`config.mk`:
```
export PLATFORM = asap7
export DESIGN_NAME = spi_clk_cfg_sequencer
export DESIGN_NICKNAME = d
export VERILOG_FILES = /design/src/rtl/spi_clk_cfg_sequencer.sv
export SDC_FILE = /design/constraint.sdc
export NUM_CORES = 1
export LEC_CHECK = 0
export ABC_AREA = 1
export BUFFER_PORTS_ARGS = -buffer_cell BUFx2_ASAP7_75t_R
export CAP_MARGIN = 0
export CORE_UTILIZATION = 55
export CORNER = BC
export DETAILED_ROUTE_END_ITERATION = 8
export PLACE_DENSITY_LB_ADDON = 0.1
export SYNTH_ARGS = -nofsm -noshare
export SYNTH_HDL_FRONTEND = slang
export SYNTH_SLANG_ARGS = --single-unit
```
`constraint.sdc`:
```
# times in ps, capacitances in fF
create_clock -name clock_i -period 250 [get_ports clock_i]
set_clock_uncertainty 20 [all_clocks]
set_input_delay 50 -clock clock_i [delete_from_list [all_inputs] [get_ports clock_i]]
set_output_delay 50 -clock clock_i [all_outputs]
set_load 2 [all_outputs]
```
`src/rtl/spi_clk_cfg_sequencer.sv`:
```
// Jitter-cleaner SPI sequencer: shares one SPI engine between a boot-time
// configuration table (external ROM) and single-word software requests,
// then pulses SYNC once the boot table has been written.
module spi_clk_cfg_sequencer #(
  parameter int N_BOOT_WORDS      = 8,
  parameter int TIMEOUT_CYCLES    = 4095,
  parameter int SYNC_PULSE_CYCLES = 16
) (
  input  logic        clock_i,
  input  logic        reset_i,
  input  logic        boot_start_i,
  output logic [7:0]  boot_addr_o,
  input  logic [31:0] boot_word_i,
  input  logic [1:0]  boot_sel_i,
  input  logic        sw_req_i,
  input  logic [1:0]  sw_sel_i,
  input  logic [31:0] sw_data_i,
  output logic        sw_ack_o,
  output logic [31:0] sw_rdata_o,
  output logic        sw_timeout_o,
  output logic        spi_go_o,
  output logic [31:0] spi_in_o,
  output logic [1:0]  spi_slave_select_o,
  input  logic [31:0] spi_out_i,
  input  logic        spi_done_i,
  output logic        sync_o,
  output logic        busy_o,
  output logic        boot_done_o,
  output logic [7:0]  err_count_o
);

  localparam logic [2:0] ST_IDLE       = 3'd0;
  localparam logic [2:0] ST_BOOT_FETCH = 3'd1;
  localparam logic [2:0] ST_ISSUE      = 3'd2;
  localparam logic [2:0] ST_WAIT_DONE  = 3'd3;
  localparam logic [2:0] ST_SW_RESP    = 3'd4;
  localparam logic [2:0] ST_SYNC_PULSE = 3'd5;

  localparam int TMR_W = (TIMEOUT_CYCLES > 1) ? $clog2(TIMEOUT_CYCLES) : 1;
  localparam int SYN_W = (SYNC_PULSE_CYCLES > 1) ? $clog2(SYNC_PULSE_CYCLES) : 1;
  localparam logic [TMR_W-1:0] TMR_LAST  = TMR_W'(TIMEOUT_CYCLES - 1);
  localparam logic [SYN_W-1:0] SYN_LAST  = SYN_W'(SYNC_PULSE_CYCLES - 1);
  localparam logic [7:0]       LAST_ADDR = 8'(N_BOOT_WORDS - 1);

  logic [2:0]       state_q, state_d;
  logic [7:0]       boot_addr_q, boot_addr_d;
  logic [31:0]      word_q, word_d;
  logic [1:0]       sel_q, sel_d;
  logic             src_sw_q, src_sw_d;
  logic             boot_active_q, boot_active_d;
  logic             boot_pend_q, boot_pend_d;
  logic             fetch_wait_q, fetch_wait_d;
  logic [TMR_W-1:0] tmr_q, tmr_d;
  logic [SYN_W-1:0] sync_cnt_q, sync_cnt_d;
  logic             spi_go_q, spi_go_d;
  logic [31:0]      spi_in_q, spi_in_d;
  logic [1:0]       spi_sel_q, spi_sel_d;
  logic             sw_ack_q, sw_ack_d;
  logic [31:0]      sw_rdata_q, sw_rdata_d;
  logic             sw_timeout_q, sw_timeout_d;
  logic             sync_q, sync_d;
  logic             boot_done_q, boot_done_d;
  logic [7:0]       err_q, err_d;
  logic             do_advance;

  // Next-state logic: arbitration, boot sequencing, timeout and sync pulse.
  always_comb begin
    state_d       = state_q;
    boot_addr_d   = boot_addr_q;
    word_d        = word_q;
    sel_d         = sel_q;
    src_sw_d      = src_sw_q;
    boot_active_d = boot_active_q;
    boot_pend_d   = boot_pend_q;
    fetch_wait_d  = fetch_wait_q;
    tmr_d         = tmr_q;
    sync_cnt_d    = sync_cnt_q;
    spi_go_d      = 1'b0;
    spi_in_d      = spi_in_q;
    spi_sel_d     = spi_sel_q;
    sw_ack_d      = 1'b0;
    sw_rdata_d    = sw_rdata_q;
    sw_timeout_d  = sw_timeout_q;
    sync_d        = sync_q;
    boot_done_d   = boot_done_q;
    err_d         = err_q;
    do_advance    = 1'b0;

    // A boot request arriving mid software transaction is remembered
    // and started once the software transaction has been acked.
    if (boot_start_i && !boot_active_q && state_q != ST_IDLE) begin
      boot_pend_d = 1'b1;
    end

    case (state_q)
      ST_IDLE: begin
        if (boot_start_i || boot_pend_q) begin
          boot_addr_d   = 8'd0;
          boot_active_d = 1'b1;
          boot_done_d   = 1'b0;
          boot_pend_d   = 1'b0;
          fetch_wait_d  = 1'b0;
          state_d       = ST_BOOT_FETCH;
        end else if (sw_req_i) begin
          word_d   = sw_data_i;
          sel_d    = sw_sel_i;
          src_sw_d = 1'b1;
          state_d  = ST_ISSUE;
        end
      end
      ST_BOOT_FETCH: begin
        // First cycle lets the ROM register the new address; latch on the second.
        if (!fetch_wait_q) begin
          fetch_wait_d = 1'b1;
        end else begin
          word_d       = boot_word_i;
          sel_d        = boot_sel_i;
          src_sw_d     = 1'b0;
          fetch_wait_d = 1'b0;
          state_d      = ST_ISSUE;
        end
      end
      ST_ISSUE: begin
        // A level-style DONE from the previous word must drop before a new GO.
        if (!spi_done_i) begin
          spi_in_d  = word_q;
          spi_sel_d = sel_q;
          spi_go_d  = 1'b1;
          tmr_d     = '0;
          state_d   = ST_WAIT_DONE;
        end
      end
      ST_WAIT_DONE: begin
        if (spi_done_i || tmr_q == TMR_LAST) begin
          if (!spi_done_i && err_q != 8'hFF) begin
            err_d = err_q + 8'd1;
          end
          if (src_sw_q) begin
            sw_rdata_d   = spi_done_i ? spi_out_i : 32'd0;
            sw_timeout_d = !spi_done_i;
            sw_ack_d     = 1'b1;
            state_d      = ST_SW_RESP;
          end else if (sw_req_i) begin
            // Fairness: a waiting software request goes before the next boot word.
            word_d   = sw_data_i;
            sel_d    = sw_sel_i;
            src_sw_d = 1'b1;
            state_d  = ST_ISSUE;
          end else begin
            do_advance = 1'b1;
          end
        end else begin
          tmr_d = tmr_q + TMR_W'(1);
        end
      end
      ST_SW_RESP: begin
        if (boot_active_q) begin
          do_advance = 1'b1;
        end else begin
          state_d = ST_IDLE;
        end
      end
      ST_SYNC_PULSE: begin
        if (sync_cnt_q == SYN_LAST) begin
          sync_d        = 1'b0;
          boot_done_d   = 1'b1;
          boot_active_d = 1'b0;
          state_d       = ST_IDLE;
        end else begin
          sync_cnt_d = sync_cnt_q + SYN_W'(1);
        end
      end
      default: state_d = ST_IDLE;
    endcase

    // Move to the next boot word, or finish the run with the sync pulse.
    if (do_advance) begin
      if (boot_addr_q == LAST_ADDR) begin
        sync_d     = 1'b1;
        sync_cnt_d = '0;
        state_d    = ST_SYNC_PULSE;
      end else begin
        boot_addr_d  = boot_addr_q + 8'd1;
        fetch_wait_d = 1'b0;
        state_d      = ST_BOOT_FETCH;
      end
    end
  end

  // State register with synchronous reset; GO is forced low in the reset cycle.
  always_ff @(posedge clock_i) begin
    if (reset_i) begin
      state_q       <= ST_IDLE;
      boot_addr_q   <= 8'd0;
      word_q        <= 32'd0;
      sel_q         <= 2'd0;
      src_sw_q      <= 1'b0;
      boot_active_q <= 1'b0;
      boot_pend_q   <= 1'b0;
      fetch_wait_q  <= 1'b0;
      tmr_q         <= '0;
      sync_cnt_q    <= '0;
      spi_go_q      <= 1'b0;
      spi_in_q      <= 32'd0;
      spi_sel_q     <= 2'd0;
      sw_ack_q      <= 1'b0;
      sw_rdata_q    <= 32'd0;
      sw_timeout_q  <= 1'b0;
      sync_q        <= 1'b0;
      boot_done_q   <= 1'b0;
      err_q         <= 8'd0;
    end else begin
      state_q       <= state_d;
      boot_addr_q   <= boot_addr_d;
      word_q        <= word_d;
      sel_q         <= sel_d;
      src_sw_q      <= src_sw_d;
      boot_active_q <= boot_active_d;
      boot_pend_q   <= boot_pend_d;
      fetch_wait_q  <= fetch_wait_d;
      tmr_q         <= tmr_d;
      sync_cnt_q    <= sync_cnt_d;
      spi_go_q      <= spi_go_d;
      spi_in_q      <= spi_in_d;
      spi_sel_q     <= spi_sel_d;
      sw_ack_q      <= sw_ack_d;
      sw_rdata_q    <= sw_rdata_d;
      sw_timeout_q  <= sw_timeout_d;
      sync_q        <= sync_d;
      boot_done_q   <= boot_done_d;
      err_q         <= err_d;
    end
  end

  assign boot_addr_o        = boot_addr_q;
  assign sw_ack_o           = sw_ack_q;
  assign sw_rdata_o         = sw_rdata_q;
  assign sw_timeout_o       = sw_timeout_q;
  assign spi_go_o           = spi_go_q;
  assign spi_in_o           = spi_in_q;
  assign spi_slave_select_o = spi_sel_q;
  assign sync_o             = sync_q;
  assign busy_o             = (state_q != ST_IDLE);
  assign boot_done_o        = boot_done_q;
  assign err_count_o        = err_q;

endmodule

```
==> impl_metrics.xml, run 1 <==
<?xml version="1.0" encoding="UTF-8"?>
<metrics>
  <group name="die">
    <metric name="design.portCount" unit="">193</metric>
    <metric name="initial_core_util" unit="">0.5632</metric>
    <metric name="core.rowCount" unit="">52</metric>
    <metric name="die_width" unit="um">16.34</metric>
    <metric name="core_area" unit="um2">200.9</metric>
    <metric name="die_area" unit="um2">267.1</metric>
    <metric name="floorplan.die.height" unit="um">16.34</metric>
  </group>
  <group name="detailed_routing">
    <metric name="drt-m2-wl" unit="um">896</metric>
    <metric name="avgRoutedWirePerCell" unit="um">1.834</metric>
    <metric name="ant_nets" unit="">0</metric>
    <metric name="total_length_of_routed_m3_wires" unit="mm">1.066</metric>
    <metric name="detail_route.drc_violations" unit="">0</metric>
    <metric name="via_count" unit="">8215</metric>
    <metric name="m4RoutedLength" unit="um">184</metric>
    <metric name="drt_iter0_markers" unit="">133</metric>
    <metric name="drtPass1Iterations" unit="">3</metric>
    <metric name="via_per_inst" unit="">6.636</metric>
    <metric name="routed_wl" unit="mm">2.270</metric>
  </group>
  <group name="finish">
    <metric name="instances_no_fill" unit="">1238</metric>
    <metric name="area_of_the_multi_input_gates" unit="um2">59.34</metric>
    <metric name="register_area" unit="um2">42.02</metric>
    <metric name="count_of_inserted_antenna_diode_cells" unit="">0</metric>
    <metric name="post_route_cells_drive_above_1_share" unit="">0.3474</metric>
    <metric name="num-fill-cells" unit="">1083</metric>
    <metric name="finalNetCount" unit="">1226</metric>
    <metric name="areaGrowthSynthToFinish" unit="%">21.43</metric>
    <metric name="final_core_area_utilization" unit="">0.6839</metric>
  </group>
  <group name="placement">
    <metric name="portBuffers" unit="">192</metric>
    <metric name="place.gp.congestion" unit="">0.5485</metric>
    <metric name="numPlacedInstances" unit="">1188</metric>
    <metric name="dpl.hpwl" unit="mm">1.673</metric>
  </group>
  <group name="timing">
    <metric name="finalCritPeriodShare" unit="">0.9714</metric>
    <metric name="timing.setup.tns" unit="ps">0</metric>
    <metric name="hold_viol_final" unit="">0</metric>
    <metric name="setup-violations-final" unit="">0</metric>
    <metric name="fin_hold_ws" unit="ps">2.383</metric>
    <metric name="worstMarginPinSlew" unit="ps">102.7</metric>
    <metric name="max-slew-margin-rel" unit="">0.6790</metric>
    <metric name="fmax" unit="MHz">4118</metric>
    <metric name="final_max_slew_viol_count" unit="">0</metric>
    <metric name="crit_path_time_final" unit="ps">242.9</metric>
    <metric name="setup_repair_after_global_routing_missed_its_margin" unit="">false</metric>
  </group>
  <group name="outcome">
    <metric name="outcome" unit="">complete, no violations</metric>
  </group>
  <group name="critical_path">
    <metric name="path_buf_inv" unit="">2</metric>
    <metric name="crit_path_end_kind" unit="">output port</metric>
    <metric name="worst_r2r_endpoint" unit="">word_q[15]</metric>
    <metric name="end_point_of_the_critical_path" unit="">busy_o</metric>
    <metric name="worst_path_dominant_cell_family" unit="">flip-flops</metric>
    <metric name="timing.critical_path.slowest_cell_delay" unit="ps">54</metric>
    <metric name="reg2reg_setup_slack" unit="ps">9</metric>
    <metric name="crit_path_top_delay_cell" unit="">DFFHQNx2</metric>
    <metric name="cp_cell_instances" unit="">NAND2x2 -&gt; NOR2x2 -&gt; INVx4 -&gt; BUFx6f</metric>
    <metric name="required" unit="ps">180</metric>
    <metric name="timing.critical_path.from" unit="">state_q[2]</metric>
    <metric name="timing.critical_path.arrival" unit="ps">173</metric>
    <metric name="worstSetupPathDepth" unit="">4</metric>
    <metric name="r2r.worst_path.cells" unit="">9</metric>
    <metric name="worstSetupPathType" unit="">reg -&gt; out</metric>
    <metric name="critical_path.max_fanout" unit="">5</metric>
    <metric name="r2r_startpoint" unit="">state_q[2]</metric>
    <metric name="worst_setup_path_start_kind" unit="">flop</metric>
  </group>
  <group name="yosys">
    <metric name="ys_ff_latch" unit="">144</metric>
    <metric name="yosys_most_used_dff" unit="">DFFHQNx1</metric>
    <metric name="yosysTopAreaCell" unit="">DFFHQNx1</metric>
    <metric name="async_flop_share" unit="">0</metric>
    <metric name="synth.yosys.seq_area_share" unit="">0.3711</metric>
    <metric name="synthesis.instances" unit="">910</metric>
    <metric name="synth_top_cells_by_count" unit="">INVx1, DFFHQNx1, AO21x1</metric>
    <metric name="syn_area_per_cell" unit="um2">0.1243</metric>
    <metric name="yosysTopAreaCellShare" unit="">0.3711</metric>
    <metric name="most_instantiated_library_cell_after_synthesis" unit="">INVx1</metric>
    <metric name="postSynthNetCount" unit="">1015</metric>
    <metric name="post_synth_instance_area" unit="um2">113.2</metric>
    <metric name="synthesis.yosys.warnings" unit="">1</metric>
    <metric name="synth_cell_type_count" unit="">31</metric>
    <metric name="synth.top_cells.by_area" unit="">DFFHQNx1, NAND3x1, AOI21x1</metric>
  </group>
  <group name="cts">
    <metric name="cts_root_buf" unit="">BUFx4</metric>
    <metric name="worst_skew_pair.late_latency" unit="ps">63</metric>
    <metric name="cts-buffers-inserted" unit="">17</metric>
    <metric name="clock_sink_count" unit="">144</metric>
    <metric name="cts_tree" unit="">done</metric>
    <metric name="h_tree_depth" unit="">4</metric>
    <metric name="ctsLongestPathBuffers" unit="">2</metric>
    <metric name="clkSlewWorstSetupHoldPaths" unit="ps">14</metric>
  </group>
  <group name="global_route">
    <metric name="global_route.usage.total" unit="">0.1051</metric>
    <metric name="grt_first_pass_wirelength" unit="mm">3.644</metric>
    <metric name="grt_max_degree" unit="">42</metric>
    <metric name="grt_pass1_vias" unit="">7660</metric>
    <metric name="global_route.overflow_total" unit="">0</metric>
  </group>
  <group name="power_and_ir_drop">
    <metric name="pwr_density_cell" unit="nW/um2">24000</metric>
    <metric name="irDropWorstVdd" unit="V">0.007619</metric>
    <metric name="power_leakage" unit="nW">88.05</metric>
  </group>
  <group name="flow_run">
    <metric name="max_cap_violations" unit="">0</metric>
  </group>
  <group name="hold_path">
    <metric name="holdCritPathClass" unit="">in -&gt; reg</metric>
  </group>
</metrics>
through the flow:
step | cell area (um2) | worst slack [ps] | total power, mW
floorplan | 113.2 | 18.67 | 2.192
global placement | 129.2 | 7.039 | 2.311
detailed placement | 129.2 | 4.189 | 2.316
CTS | 136.3 | 2.865 | 3.287
global route | 137.4 | 0.3881 | 3.393
finish | 137.4 | 7.142 | 3.298
worst reg2reg max path, delay by kind of cell, from the launching register on:
family	cells	stage delay (ps)
DFF	1	54
AOI/OAI and AO/OA	3	56
and+or+nand+nor	4	53
buffers and inverters	2	45
registers in the layout, summed over array words and instances (netlist names), 2 cells and up:
| signal | count |
|---|---|
| word_q | 32 |
| err_count_o | 8 |
| state_q | 3 |
| boot_addr_o | 8 |
| sw_rdata_o | 32 |
| tmr_q | 12 |
| spi_slave_select_o | 2 |
| spi_in_o | 32 |
| sync_cnt_q | 4 |
| sel_q | 2 |
final cells by class:
| type | count | share of cell area |
|---|---|---|
| Sequential cell | 144 | 0.3058 |
| Multi-Input combinational cell | 552 | 0.4319 |
| Timing Repair Buffer | 245 | 0.1379 |
| Tap cell | 104 | 0.02207 |
| Clock inverter | 9 | 0.01305 |
| Clock buffer | 23 | 0.03629 |
| Inverter | 161 | 0.05295 |
layer usage:
| layer | GRT usage | vias to the layer above | share of wire |
|---|---|---|---|
| M7 | 0 | - | 0 |
| M6 | 0 | 0 | 0 |
| M5 | 0.03785 | 0 | 0.054 |
| M4 | 0.02653 | 140 | 0.081 |
| M3 | 0.2042 | 438 | 0.47 |
| M2 | 0.2448 | 4289 | 0.39 |
| M1 | - | 3348 | - |
worst min path at each step:
stage / from / end / slack, ps / cells past startpoint
2_1_floorplan: sw_timeout_o / sw_timeout_o / 15 / 1
3_3_place_gp: sw_timeout_o / sw_timeout_o / 16 / 1
3_5_place_dp: sw_timeout_o / sw_timeout_o / 16 / 1
4_1_cts: sw_data_i[5] / word_q[5] / 0.6 / 4
5_1_grt: sw_data_i[15] / word_q[15] / 0.01 / 4
6_report: spi_out_i[7] / sw_rdata_o[7] / 2 / 4
timing repair:
action | CTS | global route
pin swaps | 0 | 1
setup buffers | 0 | 3
gates resized for setup | 2 | 3
hold buffers | 4 | 11
endpoints found under the setup margin | 1 | 3
hold endpoints to repair | 7 | 11
layout by cell type, fill, tap and decap left out:
cell type,instances
AO22x1,34
OR2x2,4
BUFx10,16
DFFHQNx2,2
INVx3,3
AND3x1,41
BUFx4,1
NAND2x1,45
XOR2x2,10
NOR3x1,4
INVx4,2
NAND3x1,55
XNOR2x2,1
INVx1,153
NAND2x2,2
AOI21x1,69
BUFx4f,2
CKINVDCx6p67,2
OAI21x1,52
BUFx24,3
BUFx2,207
BUFx3,30
AND4x1,6
AND2x2,75
NOR2x2,6
OR4x1,1
OR3x1,1
INVx2,4
BUFx6f,9
INVx5,4
DFFHQNx1,142
NOR2x1,54
AOI211x1,2
OA21x2,9
AO21x1,80
OAI22x1,1
CKINVDCx5p33,2
power breakdown:
group	leakage [nW]	total (mW)	internal, mW	switching (mW)
logic	58.7	1.23	0.443	0.785
clock network	5.56	0.986	0.590	0.396
registers	23.8	1.08	1.04	0.0452
kinds of logic after synthesis:
group           synth area share
compound gates            0.2385
xor+xnor                 0.01559
buf+inv                   0.1045
flops                     0.3711
simple gates              0.2703
Power figures use the tool's default switching activity.
==> run 2, diff against run 1 <==
- ABC_AREA: 1 -> default
- CORE_UTILIZATION: 55 -> 54
==> run 2 against run 1 <==
Die area fell by 9.9%. Clock power shrank 8.7%. Non-clock buffer count increased by 35. Global-route usage decreased by 0.19 points. Synthesized cell count down 13%. Utilization is 1.8 points higher. Worst hold slack improved by 0.094 ps. Cell area fell by 9.2%. Register-to-register slack got worse by 3 ps. Via count down 7.1%. Sequential cell count unchanged. First-iteration DRC count grew 36%.
==> impl_metrics.xml, run 2 <==
<?xml version="1.0" encoding="UTF-8"?>
<metrics>
  <group name="power_and_ir_drop">
    <metric name="pwr_density_cell" unit="nW/um2">25570</metric>
    <metric name="part_of_the_total_power_dissipated_in_the_clock_network" unit="">0.282</metric>
    <metric name="share_of_total_power_consumed_by_net_switching" unit="">0.3191</metric>
    <metric name="power_leakage" unit="nW">84.71</metric>
    <metric name="seq_power_share" unit="">0.376</metric>
    <metric name="totalPowerFinal" unit="mW">3.191</metric>
    <metric name="p_int" unit="mW">2.173</metric>
    <metric name="irDropWorstVdd" unit="V">0.008455</metric>
    <metric name="pwr-share-comb" unit="">0.342</metric>
    <metric name="switchingPower" unit="mW">1.018</metric>
  </group>
  <group name="yosys">
    <metric name="synth_fa_ha_area_frac" unit="">0</metric>
    <metric name="synth_top_cells_by_count" unit="">DFFHQNx1, NAND2x1, INVx1</metric>
    <metric name="synth_cell_type_count" unit="">27</metric>
    <metric name="fraction_of_the_mapped_netlist_area_in_compound_gates" unit="">0.2130</metric>
    <metric name="synthesis.instances" unit="">795</metric>
    <metric name="yosysTopAreaCell" unit="">DFFHQNx1</metric>
    <metric name="async_flop_share" unit="">0</metric>
    <metric name="fraction_of_the_mapped_netlist_area_in_simple_logic_gates" unit="">0.2646</metric>
    <metric name="ys_ff_latch" unit="">144</metric>
    <metric name="yosys_most_used_dff" unit="">DFFHQNx1</metric>
    <metric name="yosysTopAreaCellShare" unit="">0.4260</metric>
    <metric name="largest_family_of_logic_cells_by_synthesized_area" unit="">simple AND/OR/NAND/NOR gates</metric>
    <metric name="most_instantiated_library_cell_after_synthesis" unit="">DFFHQNx1</metric>
    <metric name="synth.top_cells.by_area" unit="">DFFHQNx1, NAND2x1, OA211x2</metric>
    <metric name="synthesis.yosys.warnings" unit="">1</metric>
    <metric name="post_synth_xor_area_fraction" unit="">0.004882</metric>
    <metric name="synth.yosys.seq_area_share" unit="">0.4260</metric>
    <metric name="postSynthNetCount" unit="">900</metric>
    <metric name="post_synth_instance_area" unit="um2">98.56</metric>
    <metric name="syn_area_per_cell" unit="um2">0.1240</metric>
  </group>
  <group name="finish">
    <metric name="final_cell_mix" unit="">BUFx2, DFFHQNx1, NAND2x1</metric>
    <metric name="areaGrowthSynthToFinish" unit="%">26.60</metric>
    <metric name="post_route_cells_drive_above_1_share" unit="">0.4702</metric>
    <metric name="count_of_inserted_antenna_diode_cells" unit="">0</metric>
    <metric name="layout_commonest_cell" unit="">BUFx2</metric>
    <metric name="finalNetCount" unit="">1149</metric>
    <metric name="fin_area" unit="um2">124.8</metric>
  </group>
  <group name="cts">
    <metric name="cts_hold_repair.buffers" unit="">49</metric>
    <metric name="cts-buffers-inserted" unit="">17</metric>
    <metric name="ctsLongestPathBuffers" unit="">2</metric>
    <metric name="h_tree_depth" unit="">4</metric>
    <metric name="worst_skew_pair.late_latency" unit="ps">62</metric>
    <metric name="cts_tree" unit="">done</metric>
    <metric name="cts_root_buf" unit="">BUFx4</metric>
    <metric name="postCtsResizedCells" unit="">0</metric>
    <metric name="postCtsSetupBuffers" unit="">0</metric>
    <metric name="clkSlewWorstSetupHoldPaths" unit="ps">12</metric>
    <metric name="clock_sink_count" unit="">144</metric>
  </group>
  <group name="detailed_routing">
    <metric name="via_count" unit="">7631</metric>
    <metric name="via_per_inst" unit="">6.607</metric>
    <metric name="total_length_of_routed_m3_wires" unit="um">966</metric>
    <metric name="drtPass1Iterations" unit="">4</metric>
    <metric name="avgRoutedWirePerCell" unit="um">1.746</metric>
    <metric name="detail_route.drc_violations" unit="">0</metric>
    <metric name="m4RoutedLength" unit="um">197</metric>
    <metric name="routed_wl" unit="mm">2.017</metric>
    <metric name="ant_nets" unit="">0</metric>
    <metric name="drt-m2-wl" unit="um">740</metric>
    <metric name="drt_iter0_markers" unit="">181</metric>
  </group>
  <group name="flow_run">
    <metric name="max_cap_violations" unit="">0</metric>
  </group>
  <group name="global_route">
    <metric name="global_route.overflow_total" unit="">0</metric>
    <metric name="grt_first_pass_wirelength" unit="mm">3.343</metric>
    <metric name="grt_max_degree" unit="">39</metric>
    <metric name="grt_pass1_vias" unit="">7367</metric>
    <metric name="global_route.usage.total" unit="">0.1031</metric>
  </group>
  <group name="outcome">
    <metric name="outcome" unit="">complete, no violations</metric>
  </group>
  <group name="die">
    <metric name="initial_core_util" unit="">0.5541</metric>
    <metric name="die_area" unit="um2">240.5</metric>
    <metric name="core_area" unit="um2">177.9</metric>
    <metric name="design.portCount" unit="">193</metric>
    <metric name="floorplan.die.height" unit="um">15.51</metric>
    <metric name="die_width" unit="um">15.51</metric>
    <metric name="core.rowCount" unit="">49</metric>
  </group>
  <group name="timing">
    <metric name="timing.setup.tns" unit="ps">0</metric>
    <metric name="final_max_slew_viol_count" unit="">0</metric>
    <metric name="setup-violations-final" unit="">0</metric>
    <metric name="max-slew-margin-rel" unit="">0.7751</metric>
    <metric name="finalCritPeriodShare" unit="">0.9743</metric>
    <metric name="hold_viol_final" unit="">0</metric>
    <metric name="setup_repair_after_global_routing_missed_its_margin" unit="">false</metric>
    <metric name="fmax" unit="MHz">4105</metric>
    <metric name="worstMarginPinSlew" unit="ps">71.95</metric>
    <metric name="crit_path_time_final" unit="ps">243.6</metric>
  </group>
  <group name="critical_path">
    <metric name="critical_path.max_fanout" unit="">17</metric>
    <metric name="worst_setup_path_start_kind" unit="">flop</metric>
    <metric name="crit_path_end_kind" unit="">flop</metric>
    <metric name="timing.critical_path.arrival" unit="ps">277</metric>
    <metric name="required" unit="ps">283</metric>
    <metric name="worstSetupPathType" unit="">reg -&gt; reg</metric>
  </group>
  <group name="placement">
    <metric name="portBuffers" unit="">192</metric>
    <metric name="place.gp.congestion" unit="">0.5747</metric>
    <metric name="detailed_place.area" unit="um2">115.2</metric>
    <metric name="dpl.hpwl" unit="mm">1.505</metric>
  </group>
  <group name="hold_path">
    <metric name="holdCritPathClass" unit="">in -&gt; reg</metric>
  </group>
</metrics>
[run 2: cell types whose count changed in the layout (fill, tap and decap cells not counted), sizes merged, moves of 40 or more]
cell / change
OA211: +78
AOI21: -65
NAND2: +65
NAND3: -55
INV: -47
OAI21: -40
[run 2: logic make-up after synthesis]
family | Yosys count
simple gates | 291
compound gates | 197
buf+inv | 160
flops | 144
xor+xnor | 3
[run 2: final timing paths]
kind / cells after the start / start / endpoint / slack (ps)
setup / recovery: 7 / tmr_q[11] / word_q[22] / 6
hold reg to reg: 1 / boot_addr_o[7] / boot_addr_o[7] / 18
hold / removal: 3 / reset_i / err_count_o[7] / 2
setup reg to reg: 7 / tmr_q[11] / word_q[22] / 6
[run 2: metal layers]
layer,up-vias,GRT usage,share of wire
M1,3122,-,-
M2,3933,0.2197,0.37
M3,451,0.2022,0.48
M4,123,0.04075,0.098
M5,2,0.04234,0.056
M6,0,0,0
M7,-,0,0
[run 2: worst max-delay path, cell delays in order, from the launching register on]
cell and delay (ps):
DFFHQNx1 40, OR4x1 33, OR3x1 24, OA21x2 19, OR4x2 39, BUFx6f 24
NAND2x1 10, OA211x2 20
[run 2: layout make-up]
class | count | area (um2)
fill | 938 | 53.11
clock inverter | 11 | 1.545
clock buffer | 21 | 4.272
timing repair buffer | 280 | 21.70
tap | 98 | 2.858
multi-input combinational | 491 | 47.59
sequential | 144 | 41.99
inverter | 110 | 4.826
[run 2: power groups by stage]
| stage | Sequential [mW] | Combinational, mW | Clock [mW] |
|---|---|---|---|
| after floorplan | 1.21 | 0.937 | 0 |
| after global placement | 1.23 | 1.05 | 0 |
| after detailed placement | 1.23 | 1.07 | 0 |
| after CTS | 1.20 | 1.09 | 0.909 |
| after global routing | 1.21 | 1.14 | 0.933 |
| final | 1.20 | 1.09 | 0.900 |
[run 2: per-stage QoR]
| step | util | setup slack [ps] | std cells | hold WS [ps] |
|---|---|---|---|---|
| finish | 0.7014 | 6.415 | 1155 | 2.478 |
| global route | 0.7014 | 0.5951 | 1155 | 0.3547 |
| CTS | 0.7002 | 8.487 | 1152 | 0.2129 |
| detailed placement | 0.6474 | 3.470 | 1071 | 17.24 |
| global placement | 0.6474 | 7.118 | 1071 | 17.27 |
| floorplan | - | 6.330 | 795 | 16.15 |
==> run 3, diff against run 2 <==
==> constraint.sdc (replaced) <==
# times in ps, capacitances in fF
create_clock -name clock_i -period 250 [get_ports clock_i]
set_clock_uncertainty 20 [all_clocks]
set_input_delay 0 -clock clock_i [delete_from_list [all_inputs] [get_ports clock_i]]
set_output_delay 0 -clock clock_i [all_outputs]
set_load 2 [all_outputs]
==> run 3 against run 2 <==
Worst hold slack worse by 2.0 ps. Total power is 15% higher. Sequential share of layout area is 6.5 points lower. Sequential power hardly changed. Routed wire length is 60% higher. Register-to-register slack worse by 6 ps. Global-route usage is 2.0 points higher. Die area stayed put. Maximum frequency is 2.5% lower. Sequential cell count stayed put. Combinational power is 30% higher. Critical path depth stayed put.
==> impl_metrics.xml, run 3 (synthesis gave the netlist of run 2 again) <==
<?xml version="1.0" encoding="UTF-8"?>
<metrics>
  <group name="outcome">
    <metric name="outcome" unit="">complete, no violations</metric>
  </group>
  <group name="cts">
    <metric name="clkSlewWorstSetupHoldPaths" unit="ps">13</metric>
    <metric name="h_tree_depth" unit="">4</metric>
    <metric name="cts_root_buf" unit="">BUFx4</metric>
    <metric name="cts-buffers-inserted" unit="">17</metric>
    <metric name="worst_skew_pair.late_latency" unit="ps">62</metric>
    <metric name="ctsLongestPathBuffers" unit="">2</metric>
    <metric name="cts_tree" unit="">done</metric>
    <metric name="clock_sink_count" unit="">144</metric>
  </group>
  <group name="timing">
    <metric name="fin_hold_ws" unit="ps">0.4494</metric>
    <metric name="worstMarginPinSlew" unit="ps">139.0</metric>
    <metric name="setup-violations-final" unit="">0</metric>
    <metric name="finalCritPeriodShare" unit="">0.9993</metric>
    <metric name="crit_path_time_final" unit="ps">249.8</metric>
    <metric name="hold_viol_final" unit="">0</metric>
    <metric name="final_max_slew_viol_count" unit="">0</metric>
    <metric name="fmax" unit="MHz">4003</metric>
    <metric name="max-slew-margin-rel" unit="">0.5657</metric>
    <metric name="setup_repair_after_global_routing_missed_its_margin" unit="">true</metric>
  </group>
  <group name="finish">
    <metric name="finalNetCount" unit="">1543</metric>
    <metric name="layout_commonest_cell" unit="">BUFx2</metric>
    <metric name="fin_area" unit="um2">154.5</metric>
    <metric name="final_cell_mix" unit="">BUFx2, DFFHQNx1, NAND2x1</metric>
    <metric name="post_route_cells_drive_above_1_share" unit="">0.6147</metric>
    <metric name="instances_no_fill" unit="">1549</metric>
    <metric name="areaGrowthSynthToFinish" unit="%">56.73</metric>
    <metric name="count_of_inserted_antenna_diode_cells" unit="">0</metric>
    <metric name="num-fill-cells" unit="">586</metric>
  </group>
  <group name="detailed_routing">
    <metric name="via_count" unit="">10370</metric>
    <metric name="avgRoutedWirePerCell" unit="um">2.083</metric>
    <metric name="detail_route.drc_violations" unit="">0</metric>
    <metric name="via_per_inst" unit="">6.693</metric>
    <metric name="routed_wl" unit="mm">3.226</metric>
    <metric name="drt_iter0_markers" unit="">226</metric>
    <metric name="drtPass1Iterations" unit="">6</metric>
    <metric name="ant_nets" unit="">0</metric>
  </group>
  <group name="power_and_ir_drop">
    <metric name="pwr_density_cell" unit="nW/um2">23810</metric>
    <metric name="power_leakage" unit="nW">104.2</metric>
    <metric name="irDropWorstVdd" unit="V">0.01048</metric>
  </group>
  <group name="placement">
    <metric name="detailed_place.area" unit="um2">114.8</metric>
    <metric name="dpl.hpwl" unit="mm">1.476</metric>
    <metric name="place.gp.congestion" unit="">0.5588</metric>
    <metric name="portBuffers" unit="">192</metric>
    <metric name="numPlacedInstances" unit="">1067</metric>
  </group>
  <group name="die">
    <metric name="initial_core_util" unit="">0.5541</metric>
    <metric name="die_width" unit="um">15.51</metric>
    <metric name="core.rowCount" unit="">49</metric>
    <metric name="die_area" unit="um2">240.5</metric>
    <metric name="core_area" unit="um2">177.9</metric>
    <metric name="design.portCount" unit="">193</metric>
    <metric name="floorplan.die.height" unit="um">15.51</metric>
  </group>
  <group name="critical_path">
    <metric name="worstSetupPathType" unit="">reg -&gt; reg</metric>
    <metric name="crit_path_end_kind" unit="">flop</metric>
    <metric name="worst_setup_path_start_kind" unit="">flop</metric>
    <metric name="worst_r2r_endpoint" unit="">word_q[3]</metric>
    <metric name="r2r_startpoint" unit="">tmr_q[7]</metric>
    <metric name="timing.critical_path.arrival" unit="ps">283</metric>
    <metric name="critical_path.max_fanout" unit="">28</metric>
    <metric name="required" unit="ps">283</metric>
    <metric name="r2r.worst_path.cells" unit="">7</metric>
    <metric name="reg2reg_setup_slack" unit="ps">0.2</metric>
  </group>
  <group name="global_route">
    <metric name="grt_pass1_vias" unit="">8624</metric>
    <metric name="grt_first_pass_wirelength" unit="mm">3.960</metric>
    <metric name="global_route.usage.total" unit="">0.1231</metric>
    <metric name="grt_max_degree" unit="">97</metric>
    <metric name="global_route.overflow_total" unit="">0</metric>
  </group>
  <group name="hold_path">
    <metric name="holdPathStages" unit="">7</metric>
    <metric name="holdCritPathClass" unit="">in -&gt; reg</metric>
    <metric name="min_delay_worst_endpoint" unit="">word_q[15]</metric>
    <metric name="timing.hold.worst.start" unit="">boot_word_i[15]</metric>
  </group>
  <group name="flow_run">
    <metric name="max_cap_violations" unit="">0</metric>
  </group>
</metrics>
## run 3: power breakdown
group          leakage, nW  switching [mW]  total [mW]  internal, mW
sequential            23.6           0.101        1.21          1.11
clock                 6.03           0.381        1.05         0.670
combinational         74.6           0.658        1.42         0.759
total                  104            1.14        3.68          2.54
## run 3: per-layer routing
metal	wire, um	GRT usage	vias to the layer above
M6	0	0	0
M2	1010	0.2530	5379
M3	1708	0.2628	912
M1	-	-	3910
M7	0	0	-
M5	147	0.03762	0
M4	360	0.04318	166
## run 3: worst max path at each step
| stage | slack (ps) | endpoint | cells after the start | from |
|---|---|---|---|---|
| after floorplan | 6 | word_q[30] | 8 | tmr_q[7] |
| after global placement | 7 | word_q[16] | 7 | tmr_q[11] |
| after detailed placement | 4 | word_q[15] | 7 | state_q[0] |
| after CTS | 5 | word_q[28] | 7 | state_q[0] |
| after global routing | -4 | word_q[3] | 7 | tmr_q[6] |
| final | 0.2 | word_q[3] | 7 | tmr_q[7] |
## run 3: what timing repair did
| item | 4_1_cts | 5_1_grt |
|---|---|---|
| setup endpoints to repair | 0 | 20 |
| gates resized for setup | 0 | 2 |
| hold endpoints to repair | 117 | 66 |
| setup buffers | 0 | 3 |
| hold buffers | 222 | 224 |
## run 3: final cells by class
type | instances | area, um2 | area share
clock buffer | 25 | 5.730 | 0.03709
timing repair buffer | 674 | 50.65 | 0.3279
tap | 98 | 2.858 | 0.01850
multi-input combinational | 491 | 47.59 | 0.3081
inverter | 110 | 4.826 | 0.03124
clock inverter | 7 | 0.8165 | 0.005286
sequential | 144 | 42.01 | 0.2719
## run 3: critical path: stages (launching register included)
cell,delay (ps)
DFFHQNx1,38
OR4x1,31
OR3x1,24
OA21x2,19
OR4x2,41
BUFx10,28
NAND2x1,14
OA211x2,22
## run 3: per-stage QoR
stage / utilization / setup WS (ps) / TNS, ps / power (mW)
2_1_floorplan: - / 6.330 / 0 / 2.147
3_3_place_gp: 0.6451 / 6.576 / 0 / 2.274
3_5_place_dp: 0.6451 / 3.885 / 0 / 2.290
4_1_cts: 0.7729 / 5.013 / 0 / 3.438
5_1_grt: 0.8684 / -4.474 / -31.59 / 3.742
6_report: 0.8684 / 0.1709 / 0 / 3.678
